**config.mk**
```make
export PLATFORM = asap7
export DESIGN_NAME = uart_frame_responder
export DESIGN_NICKNAME = d
export VERILOG_FILES = /design/src/rtl/uart_frame_responder.sv
export SDC_FILE = /design/constraint.sdc
export NUM_CORES = 1
export LEC_CHECK = 0
export ABC_CLOCK_PERIOD_IN_PS = 320
export BUFFER_PORTS_ARGS = -buffer_cell BUFx2_ASAP7_75t_R
export CORE_UTILIZATION = 31
export CORNER = BC
export DETAILED_ROUTE_END_ITERATION = 16
export PLACE_DENSITY_LB_ADDON = 0.2
export SYNTH_ARGS = -nofsm -noshare
export SYNTH_HDL_FRONTEND = slang
export SYNTH_SLANG_ARGS = --single-unit
```
**constraint.sdc**
```tcl
# times in ps, capacitances in fF
create_clock -name clk_i -period 320 [get_ports clk_i]
set_clock_uncertainty 10 [all_clocks]
set_input_delay 16 -clock clk_i [delete_from_list [all_inputs] [get_ports clk_i]]
set_output_delay 16 -clock clk_i [all_outputs]
set_load 10 [all_outputs]
```
**src/rtl/uart_frame_responder.sv**
```systemverilog
// Modbus-style request/response responder sitting between a byte-level UART receiver and transmitter.
// Parses 4-byte requests (ADDR, CMD, CRC16), then answers read requests with a latched payload.
`timescale 1ns/1ps
module uart_frame_responder #(
  parameter int unsigned BYTES       = 4,
  parameter logic [7:0]  ADDRESS     = 8'h01,
  parameter int unsigned TURNAROUND  = 16,
  parameter int unsigned GAP_TIMEOUT = 255
) (
  input  logic             clk_i,
  input  logic             rst_i,
  input  logic             baud_clock,
  input  logic [7:0]       rx_data_i,
  input  logic             new_rx_data_i,
  output logic [7:0]       tx_data_o,
  output logic             new_tx_data_o,
  input  logic             tx_busy_i,
  input  logic [BYTES*8-1:0] data_i,
  output logic             busy_o,
  output logic [7:0]       req_ok_cnt_o,
  output logic [7:0]       crc_err_cnt_o
);

  localparam int unsigned   GW         = $clog2(GAP_TIMEOUT + 1) + 1;
  localparam logic [GW-1:0] GAP_LIMIT  = GW'(GAP_TIMEOUT);
  localparam logic [15:0]   TURN_LIMIT = 16'(TURNAROUND);
  localparam logic [7:0]    LAST_DATA  = 8'(BYTES - 1);
  localparam logic [7:0]    CMD_READ   = 8'h01;

  typedef enum logic [2:0] {
    P_IDLE, P_GET_CMD, P_GET_CRC_L, P_GET_CRC_H, P_CHECK
  } pstate_t;

  typedef enum logic [2:0] {
    R_IDLE, R_WAIT, R_SEND_HDR, R_SEND_DATA, R_SEND_CRC, R_DONE
  } rstate_t;

  function automatic logic [15:0] crc16_byte(input logic [15:0] crc_in, input logic [7:0] data);
    logic [15:0] c;
    c = crc_in ^ {8'h00, data};
    for (int unsigned i = 0; i < 8; i++) begin
      c = c[0] ? ((c >> 1) ^ 16'hA001) : (c >> 1);
    end
    return c;
  endfunction

  pstate_t       pstate, pnext;
  rstate_t       rstate, rnext;
  logic [7:0]    addr_q, cmd_q;
  logic [15:0]   rx_crc;
  logic [GW-1:0] gap_cnt;
  logic          gap_timeout, start_frame, accept, crc_err_event;

  logic [15:0]        turn_cnt;
  logic [7:0]         idx;
  logic [7:0]         resp_cmd;
  logic               is_read;
  logic [BYTES*8-1:0] payload;
  logic [15:0]        tx_crc;
  logic [7:0]         tx_byte;
  logic               send_state, fire, last;

  // ---------------- request parser ----------------
  always_comb begin
    gap_timeout = (pstate inside {P_GET_CMD, P_GET_CRC_L, P_GET_CRC_H}) && (gap_cnt >= GAP_LIMIT);
    // A byte landing on a timeout (or right after CHECK) opens a fresh frame rather than being lost.
    start_frame = new_rx_data_i && (pstate == P_IDLE || pstate == P_CHECK || gap_timeout);
    pnext = pstate;
    if (start_frame) begin
      pnext = P_GET_CMD;
    end else if (gap_timeout) begin
      pnext = P_IDLE;
    end else begin
      case (pstate)
        P_GET_CMD:   if (new_rx_data_i) pnext = P_GET_CRC_L;
        P_GET_CRC_L: if (new_rx_data_i) pnext = P_GET_CRC_H;
        P_GET_CRC_H: if (new_rx_data_i) pnext = P_CHECK;
        P_CHECK:     pnext = P_IDLE;
        default:     pnext = pstate;
      endcase
    end
  end

  always_comb begin
    accept        = (pstate == P_CHECK) && (rx_crc == '0) && (addr_q == ADDRESS) && (rstate == R_IDLE);
    crc_err_event = (pstate == P_CHECK) && (rx_crc != '0);
  end

  always_ff @(posedge clk_i) begin
    if (rst_i) pstate <= P_IDLE;
    else       pstate <= pnext;
  end

  always_ff @(posedge clk_i) begin
    if (rst_i) begin
      addr_q        <= '0;
      cmd_q         <= '0;
      rx_crc        <= '0;
      gap_cnt       <= '0;
      req_ok_cnt_o  <= '0;
      crc_err_cnt_o <= '0;
    end else begin
      if (start_frame) begin
        addr_q <= rx_data_i;
        rx_crc <= crc16_byte('1, rx_data_i);
      end else if (new_rx_data_i && (pstate inside {P_GET_CMD, P_GET_CRC_L, P_GET_CRC_H})) begin
        rx_crc <= crc16_byte(rx_crc, rx_data_i);
        if (pstate == P_GET_CMD) cmd_q <= rx_data_i;
      end

      if (new_rx_data_i || pstate == P_IDLE || gap_timeout) gap_cnt <= '0;
      else if (baud_clock)                                  gap_cnt <= gap_cnt + 1'b1;

      if (accept) req_ok_cnt_o <= req_ok_cnt_o + 8'd1;
      if (crc_err_event && crc_err_cnt_o != '1) crc_err_cnt_o <= crc_err_cnt_o + 8'd1;
    end
  end

  // ---------------- response sequencer ----------------
  always_comb begin
    send_state = rstate inside {R_SEND_HDR, R_SEND_DATA, R_SEND_CRC};
    // new_tx_data_o is registered, so gating on it spaces pulses and holds tx_data_o for two cycles.
    fire       = send_state && !tx_busy_i && !new_tx_data_o;
  end

  always_comb begin
    rnext   = rstate;
    tx_byte = '0;
    last    = 1'b0;
    case (rstate)
      R_IDLE: if (accept) rnext = R_WAIT;
      R_WAIT: if (turn_cnt >= TURN_LIMIT) rnext = R_SEND_HDR;
      R_SEND_HDR: begin
        tx_byte = (idx == 8'd0) ? ADDRESS : resp_cmd;
        last    = (idx == 8'd1);
        if (fire && last) rnext = is_read ? R_SEND_DATA : R_SEND_CRC;
      end
      R_SEND_DATA: begin
        tx_byte = payload[7:0];
        last    = (idx == LAST_DATA);
        if (fire && last) rnext = R_SEND_CRC;
      end
      R_SEND_CRC: begin
        tx_byte = (idx == 8'd0) ? tx_crc[7:0] : tx_crc[15:8];
        last    = (idx == 8'd1);
        if (fire && last) rnext = R_DONE;
      end
      R_DONE:  rnext = R_IDLE;
      default: rnext = R_IDLE;
    endcase
  end

  always_ff @(posedge clk_i) begin
    if (rst_i) rstate <= R_IDLE;
    else       rstate <= rnext;
  end

  always_ff @(posedge clk_i) begin
    if (rst_i) begin
      turn_cnt      <= '0;
      idx           <= '0;
      resp_cmd      <= '0;
      is_read       <= 1'b0;
      payload       <= '0;
      tx_crc        <= '0;
      tx_data_o     <= '0;
      new_tx_data_o <= 1'b0;
    end else begin
      new_tx_data_o <= fire;
      if (accept) begin
        payload  <= data_i;
        is_read  <= (cmd_q == CMD_READ);
        resp_cmd <= (cmd_q == CMD_READ) ? cmd_q : (cmd_q | 8'h80);
        tx_crc   <= '1;
        idx      <= '0;
        turn_cnt <= '0;
      end
      if (rstate == R_WAIT && baud_clock && turn_cnt < TURN_LIMIT) turn_cnt <= turn_cnt + 16'd1;
      if (fire) begin
        tx_data_o <= tx_byte;
        idx       <= last ? 8'd0 : idx + 8'd1;
        if (rstate != R_SEND_CRC)  tx_crc  <= crc16_byte(tx_crc, tx_byte);
        if (rstate == R_SEND_DATA) payload <= payload >> 8;
      end
    end
  end

  assign busy_o = (rstate != R_IDLE) || accept;

endmodule
```
### Word-level counts from Yosys, hierarchy flattened

Index checks and enable logic that the tools add are counted.

* bits in registers: 153
* logic and storage cells: 174
* input port bits: 45

* reductions and logical operators: 41
* multiplexer cells: 55
* bitwise gates (word level): 28
* magnitude comparators: 3
* add/sub/neg operators: 5
* equality and inequality tests: 25

Operators by type and width (count)
* $mux W16: 31
* $mux W32: 3
* $not A2 Y3: 24
* $mux W8: 6
* $xor A16 B8 Y16: 2
* $mux W3: 9
* $add A8 B1 Y8 const B: 3
* $eq A8 B1 Y1 const B: 3
* $pmux W8 S3: 1
* $add A16 B1 Y16 const B: 1
* $ge A16 B5 Y1 const B: 1
* $logic_not A16 Y1: 1
* $lt A16 B5 Y1 const B: 1
* $not A8 Y16: 1
* $reduce_bool A16 Y1: 1
* $pmux W3 S5: 1
* $logic_and A1 B1 Y1: 14
* $eq A3 B2 Y1 const B: 4
* $ne A4 B4 Y1 const B: 3
* $pmux W3 S4: 1
* $ne A2 B2 Y1 const B: 5
* $add A9 B1 Y9 const B: 1
* $ge A9 B8 Y1 const B: 1
* $reduce_bool A3 Y1: 3
* other kinds (21): 36

### Logic depth before layout (Yosys ltp)

Gate-level depths: netlist of the first run.

* depth after elaboration: 22
* gate-level depth with buffers: 11
* gate-level depth less buffers: 9

### Worst setup path after synthesis of the first run

OpenSTA, ideal clock, no wires.

* kind: flip-flop to flip-flop
* start: reg idx[0]
* end: reg tx_crc[14]
* data arrival time: 262.9 ps
* setup time: 15.2 ps
* setup slack: 31.9 ps
* stages on the path, launching flop included: 11
* path through: DFFHQNx1 AND4x2 AND2x4 BUFx4f NOR2x1 OR4x1 AO21x1 XNOR2x1 XOR2x2 XNOR2x1 OA211x2

* longest elaborated chain between the ends: 15
* elaborated cells between the ends (all ways): 21

Ends and longest elaborated chain
* start, declared: RTL line 55 `logic [7:0] idx;`
* start signal, assigned: RTL line 181 `idx <= last ? 8'd0 : idx + 8'd1;`
* $logic_not A8 Y1 *: RTL line 134, 144
* $mux W8, on equally long branches: RTL line 144, 134
* $pmux W8 S3 *: RTL line 130 `case (rstate)`
* $xor A16 B8 Y16 *: RTL line 40 `c = crc_in ^ {8'h00, data};`
* $mux W16 * (5 in series): RTL line 42 `c = c[0] ? ((c >> 1) ^ 16'hA001) : (c >> 1);`
* $not A2 Y3 (no line) / $mux W16 (equally long branches)
* $mux W16 * (3 in series): RTL line 42
* $mux W16 *: RTL line 182 `if (rstate != R_SEND_CRC) tx_crc <= crc16_byte(tx_crc, tx_byte);`
* $mux W16 *: RTL line 179 `if (fire) begin`
* end signal, assigned: RTL line 182
* end, declared: RTL line 59 `logic [15:0] tx_crc;`

Every way passes the cells marked *; elsewhere a longest branch is shown, timed or not.
A chain may end at the register's enable or synchronous reset.

### Worst setup path after layout of the first run

* start: reg rx_crc[2]
* end: reg payload[7]

* longest elaborated chain between the ends: 7

Ends and longest elaborated chain
* start, declared: RTL line 50 `logic [15:0] rx_crc;`
* start signal, assigned: RTL line 105 `rx_crc <= crc16_byte('1, rx_data_i);`
* start signal, assigned: RTL line 107 `rx_crc <= crc16_byte(rx_crc, rx_data_i);`
* $logic_not A16 Y1 *: RTL line 85 `accept = (pstate == P_CHECK) && (rx_crc == '0) && (addr_q == ADDRESS) && (rstate == R_IDLE);`
* $logic_and A1 B1 Y1 * (3 in series): RTL line 85
* $mux W32 *: RTL line 170 `if (accept) begin`
* $mux W32: RTL line 183 `if (rstate == R_SEND_DATA) payload <= payload >> 8;`
* $mux W32 *: RTL line 179
* end signal, assigned: RTL line 171 `payload <= data_i;`
* end signal, assigned: RTL line 183
* end, declared: RTL line 58 `logic [BYTES*8-1:0] payload;`

Marks and branches as above.

==> results of run 1 <==
[worst max-delay path by stage]
| stage | startpoint | to | cells after the start |
|---|---|---|---|
| global route | rx_crc[2] | payload[7] | 9 |
| CTS | rx_crc[1] | busy_o | 6 |
| finish | rx_crc[2] | payload[7] | 9 |
| floorplan | idx[0] | tx_crc[14] | 10 |
| detailed placement | rstate[1] | tx_crc[14] | 9 |
| global placement | rstate[1] | tx_crc[15] | 9 |
[state kept, by name, indices dropped and copies added, names as in the netlist, 9 cells and up]
register,flops
tx_crc,16
rx_crc,16
payload,32
gap_cnt,9
[final cells by class]
cell class | count | area, um^2 | share of cell area (%)
Inverter | 79 | 3.53 | 2.58
Multi-Input combinational cell | 575 | 63.4 | 46.4
Sequential cell | 142 | 41.4 | 30.3
Tap cell | 140 | 4.08 | 2.99
Clock buffer | 23 | 5.06 | 3.71
Timing Repair Buffer | 243 | 18.3 | 13.4
Clock inverter | 8 | 0.773 | 0.566
[worst register-to-register path: cells and delay by family (launching register included)]
family	cells	stage delay (ps)
flops	1	47
compound gates	2	38
buf+inv	3	68
simple gates	4	138
[kinds of logic after synthesis]
| group | synth area share, % |
|---|---|
| xor+xnor | 8.08 |
| buf+inv | 7.16 |
| simple gates | 23.8 |
| compound gates | 24.3 |
| flops | 36.7 |
[metal layers]
metal | routed length [um] | track usage, % | share of wire (%)
M3 | 1260 | 14.7 | 50
M4 | 127 | 1.56 | 5.1
M7 | 0 | 0 | 0
M5 | 58 | 1.44 | 2.3
M2 | 1060 | 16.3 | 42
M6 | 0 | 0 | 0
[timing repair]
item / 4_1_cts / 5_1_grt
setup endpoints to repair: 0 / 8
hold buffers: 147 / 0
hold endpoints to repair: 75 / 0
setup buffers: 0 / 2
[power by group through the flow]
stage | registers [W] | logic [W] | clock network (W)
2_1_floorplan | 0.000746 | 0.000281 | 0
6_report | 0.000727 | 0.000356 | 0.000763
3_3_place_gp | 0.000749 | 0.000324 | 0
5_1_grt | 0.000728 | 0.000370 | 0.000794
3_5_place_dp | 0.000748 | 0.000323 | 0
4_1_cts | 0.000728 | 0.000356 | 0.000773
[cell usage in the layout, fill, tap and decap left out, drive strengths merged, types with 13 or more instances in the layout]
master	Yosys	routed
AOI21	25	25
AO21	47	47
INV	79	87
OR2	18	18
OR4	18	18
OAI21	13	13
DFFHQN	142	142
AND3	38	38
BUF	54	266
AND4	13	13
OA211	81	81
AND2	23	23
NOR2	28	28
OA21	21	21
NAND2	94	94
XNOR2	48	48
OR3	43	43
AOI211	27	27
[per-stage QoR]
| stage | hold slack (ps) | cells | utilization [%] | instance area [um^2] | power, W |
|---|---|---|---|---|---|
| after global placement | 28.6 | 1030 | 33.3 | 120 | 0.00107 |
| final | 4.85 | 1210 | 38.0 | 137 | 0.00185 |
| after CTS | 4.02 | 1208 | 38.0 | 136 | 0.00186 |
| after floorplan | 17.1 | 850 | - | 113 | 0.00103 |
| after detailed placement | 28.5 | 1030 | 33.3 | 120 | 0.00107 |
| after global routing | 5.46 | 1210 | 38.0 | 137 | 0.00189 |
==> flow_summary.toml, run 1 <==
[power]
swShare_pct = 25.7
power.switching_w = 0.000474
max-vdd-ir-drop_v = 0.00448
p_clk_share_pct = 41.3
p_per_area_mw_per_mm2 = 13500
leakage_nw = 92.5
p_int_w = 0.00137
p_comb_share_pct = 19.3
p_seq_share_pct = 39.4

[critical_path]
timing.rr.end = "payload[7]"
crit_buf_inv = 3
ff2ff_path_depth = 9
cp-start-kind = "flop"
cp_top_family = "simple AND/OR/NAND/NOR gates"
worstSetupEndpointType = "flop"
worstSetupPathType = "reg2reg"
critPathMaxFanout = 56
required_ps = 358
r2r-start = "rx_crc[2]"
slowest_delay_ps = 47
reg2reg_slack_ps = 5
path_cells = "AND4x1 > AND5x1 > AND5x2 > BUFx6f > BUFx6f > NAND2x1 > BUFx2 > OA211x2 > AOI211x1"
crit_slowest_cell = "DFFHQNx1"
crit_top_cell = "BUFx6f"
worst_ep_arrival_time_ps = 353

[timing]
slew_headroom_pct = 62.8
maxSlewViolCount = 0
worst_slew_pin_slew_ps = 119
max_freq_ghz = 3.18
final.period_utilization_pct = 98.4
setup_viol = 0
rsz0062_at_grt = "no"
period_needed_ps = 315
hold_violations = 0
tns_ps = 0
layout_setup_ws_ps = 5.08

[yosys]
ys_warn_count = 1
synth.distinct_cells = 43
synth_top_area_share_pct = 36.7
post-synth-top-count-cell = "DFFHQNx1"
async_reset_ff_share_pct = 0
yosysSeqAreaShare_pct = 36.7
syn_inst = 850
avgSynthCellArea_um2 = 0.133
syn-num-nets = 895
ys_top_cells_by_count = "DFFHQNx1, NAND2x1, OA211x2"
netlist_area_um2 = 113
synth-seq-cells = 142
yosys.area.top_type = "DFFHQNx1"
synth_ff_type = "DFFHQNx1"
synthTopCellsByArea = "DFFHQNx1, OA211x2, NAND2x1"

[final_layout]
nets = 1103
antenna_cells = 0
syn_to_final_growth_pct = 21.0
drive_gt1_share_pct = 44.9
n_fill_cell = 1714

[detailed_routing]
dr.pass1.iters = 4
routed_wl_um = 2510
avgViaCountPerCell = 6.90
ant_nets = 0
via_count = 8348
routedWlPerCell_um = 2.08
initialDrtViolationCount = 176
drc = 0

[placed_design]
pre_cts_ws_ps = 20.4
place.gp.congestion = 0.560
io_buffer_count = 70
hpwl_um = 1690

[floorplanning]
chipWidth_um = 21.1
coreArea_um2 = 359
rows = 70
die-area_um2 = 444
io_pins = 71
initial_core_util_pct = 31.4
fp.dieH_um = 21.1

[min_path]
holdPathEnd = "crc_err_cnt_o[5]"
holdPathStages = 5
hold_path_class = "in2reg"
hp-start = "rst_i"

[clock_network]
htree_num_levels = 4
clock-sinks = 142
clock-root-buffer = "BUFx4"
cts_tree = "done"
cts-resized-gates = 0
cts_buffers = 17
clk_latency_ps = 63
clk_path_buf_depth = 2
clk_pin_slew_ps = 14

[grt]
grtUsageTotal_pct = 7.04
grt_pass1_vias = 7849
grt_max_degree = 57
grt_overflow = 0
grt_pass1_wl_um = 3970

[run]
maxCapViolCount = 0

[status]
outcome = "finished, final reports clean"
Note: power is estimated with default switching activity, not from simulation.
==> run 2: changes to the inputs <==
==> constraint.sdc (replaced) <==
# times in ps, capacitances in fF
create_clock -name clk_i -period 320 [get_ports clk_i]
set_clock_uncertainty 10 [all_clocks]
set_input_delay 80 -clock clk_i [delete_from_list [all_inputs] [get_ports clk_i]]
set_output_delay 80 -clock clk_i [all_outputs]
set_load 10 [all_outputs]
==> flow_summary.toml, run 2 (same netlist as run 1, synthesis figures left out) <==
[status]
outcome = "finished, final reports clean"

[run]
maxCapViolCount = 0

[min_path]
hold_path_class = "in2reg"

[clock_network]
htree_num_levels = 4
hold_buffers = 0
clk_path_buf_depth = 2
clock-root-buffer = "BUFx4"
cts_buffers = 17
clk_pin_slew_ps = 13
cts_tree = "done"
clock-sinks = 142
clk_latency_ps = 64

[placed_design]
post_dp_cell_area_um2 = 120
io_buffer_count = 70
pre_cts_ws_ps = 8.20
hpwl_um = 1680
place.gp.congestion = 0.537

[final_layout]
n_fill_cell = 1726
mostFrequentLayoutCells = "DFFHQNx1, NAND2x1, OA211x2"
largest_reg_flops = 32
syn_to_final_growth_pct = 14.7
final_common_cell = "DFFHQNx1"
largestRegisters = "payload: 32 flops, rx_crc: 16 flops, tx_crc: 16 flops"
antenna_cells = 0
drive_gt1_share_pct = 38.4
nets = 978
post-route-cell-area_um2 = 129
largest-register = "payload"

[timing]
rsz0062_at_grt = "yes"
final.period_utilization_pct = 99.6
worst_slew_pin_slew_ps = 135
tns_ps = 0
max_freq_ghz = 3.14
period_needed_ps = 319
hold_violations = 0
setup_viol = 0
slew_headroom_pct = 57.8
maxSlewViolCount = 0
layout_setup_ws_ps = 1.16

[detailed_routing]
route.m4.wl_um = 111
via_count = 7699
top_layer_used = "M5"
drt-m2-wl_um = 1020
routedWlPerCell_um = 2.19
dr.pass1.iters = 3
ant_nets = 0
avgViaCountPerCell = 7.09
initialDrtViolationCount = 251
wl_m3_um = 1190
routed_wl_um = 2380
drc = 0

[grt]
grt_pass1_vias = 7194
grt_pass1_wl_um = 3670
grtUsageTotal_pct = 6.54
grt_max_degree = 64
grt_overflow = 0

[floorplanning]
io_pins = 71
rows = 70
coreArea_um2 = 359
chipWidth_um = 21.1
fp.dieH_um = 21.1
initial_core_util_pct = 31.4
die-area_um2 = 444

[power]
p_clk_share_pct = 44.2
p_seq_share_pct = 38.0
max-vdd-ir-drop_v = 0.00469
swShare_pct = 24.4
p_comb_share_pct = 17.8
leakage_nw = 87.8
power.switching_w = 0.000467
p_int_w = 0.00145
finalPower_w = 0.00191
p_per_area_mw_per_mm2 = 14800

[critical_path]
worstSetupEndpointType = "primary output"
required_ps = 230
worstSetupPathType = "reg2out"
cp-start-kind = "flop"
critPathMaxFanout = 2
worst_ep_arrival_time_ps = 229
==> run 2: cell count changes in the layout (fill, tap and decap cells not counted), moves of 4 or more <==
| cell | delta |
|---|---|
| BUFx2 | -146 |
| BUFx3 | +25 |
| DFFHQNx1 | -4 |
| DFFHQNx2 | +4 |
==> run 2: repair_timing <==
item,4_1_cts,5_1_grt
gates resized for setup,10,1
setup buffers,16,0
pin swaps,8,0
endpoints found under the setup margin,1,1
gates cloned,0,0
==> run 2: per-layer routing <==
metal / up-vias / track usage (%)
M1: 3127 / -
M7: - / 0
M3: 260 / 13.3
M4: 56 / 1.65
M5: 0 / 1.47
M2: 4256 / 15.3
M6: 0 / 0
==> run 2: cell type report <==
class / instances / area (um^2) / area share (%)
tap: 140 / 4.08 / 3.15
clock inverter: 6 / 0.962 / 0.743
inverter: 79 / 3.53 / 2.73
clock buffer: 26 / 6.05 / 4.67
multi-input combinational: 575 / 63.9 / 49.4
sequential: 142 / 41.5 / 32.0
timing repair buffer: 118 / 9.43 / 7.29
==> run 2: path summary, 6_finish.rpt <==
| path | from | to | slack [ps] | cells after the start |
|---|---|---|---|---|
| worst max-delay path | rx_crc[2] | busy_o | 1 | 5 |
| worst min register to register | payload[9] | payload[1] | 27 | 1 |
| worst max register to register | rstate[2] | tx_crc[15] | 22 | 10 |
| worst min-delay path | data_i[28] | payload[28] | 27 | 2 |
==> run 2: worst max-delay path: stages (launching register included) <==
cell,delay (ps)
DFFHQNx1,41
AND4x1,25
AND5x2,25
AND5x2,31
OR3x1,19
BUFx6f,19
==> run 2: through the flow <==
step                utilization [%]  std cells  hold slack [ps]
CTS                            36.0       1086             24.6
detailed placement             33.5       1038             29.2
global route                   36.0       1086             23.1
finish                         36.0       1086             26.8
floorplan                         -        850             27.7
global placement               33.5       1038             29.0
==> run 2: power by group through the flow <==
stage	logic [W]	clock network [W]	registers [W]
after floorplan	0.000281	0	0.000746
after global placement	0.000325	0	0.000749
after detailed placement	0.000325	0	0.000748
after CTS	0.000343	0.000858	0.000727
after global routing	0.000354	0.000879	0.000727
final	0.000341	0.000846	0.000726
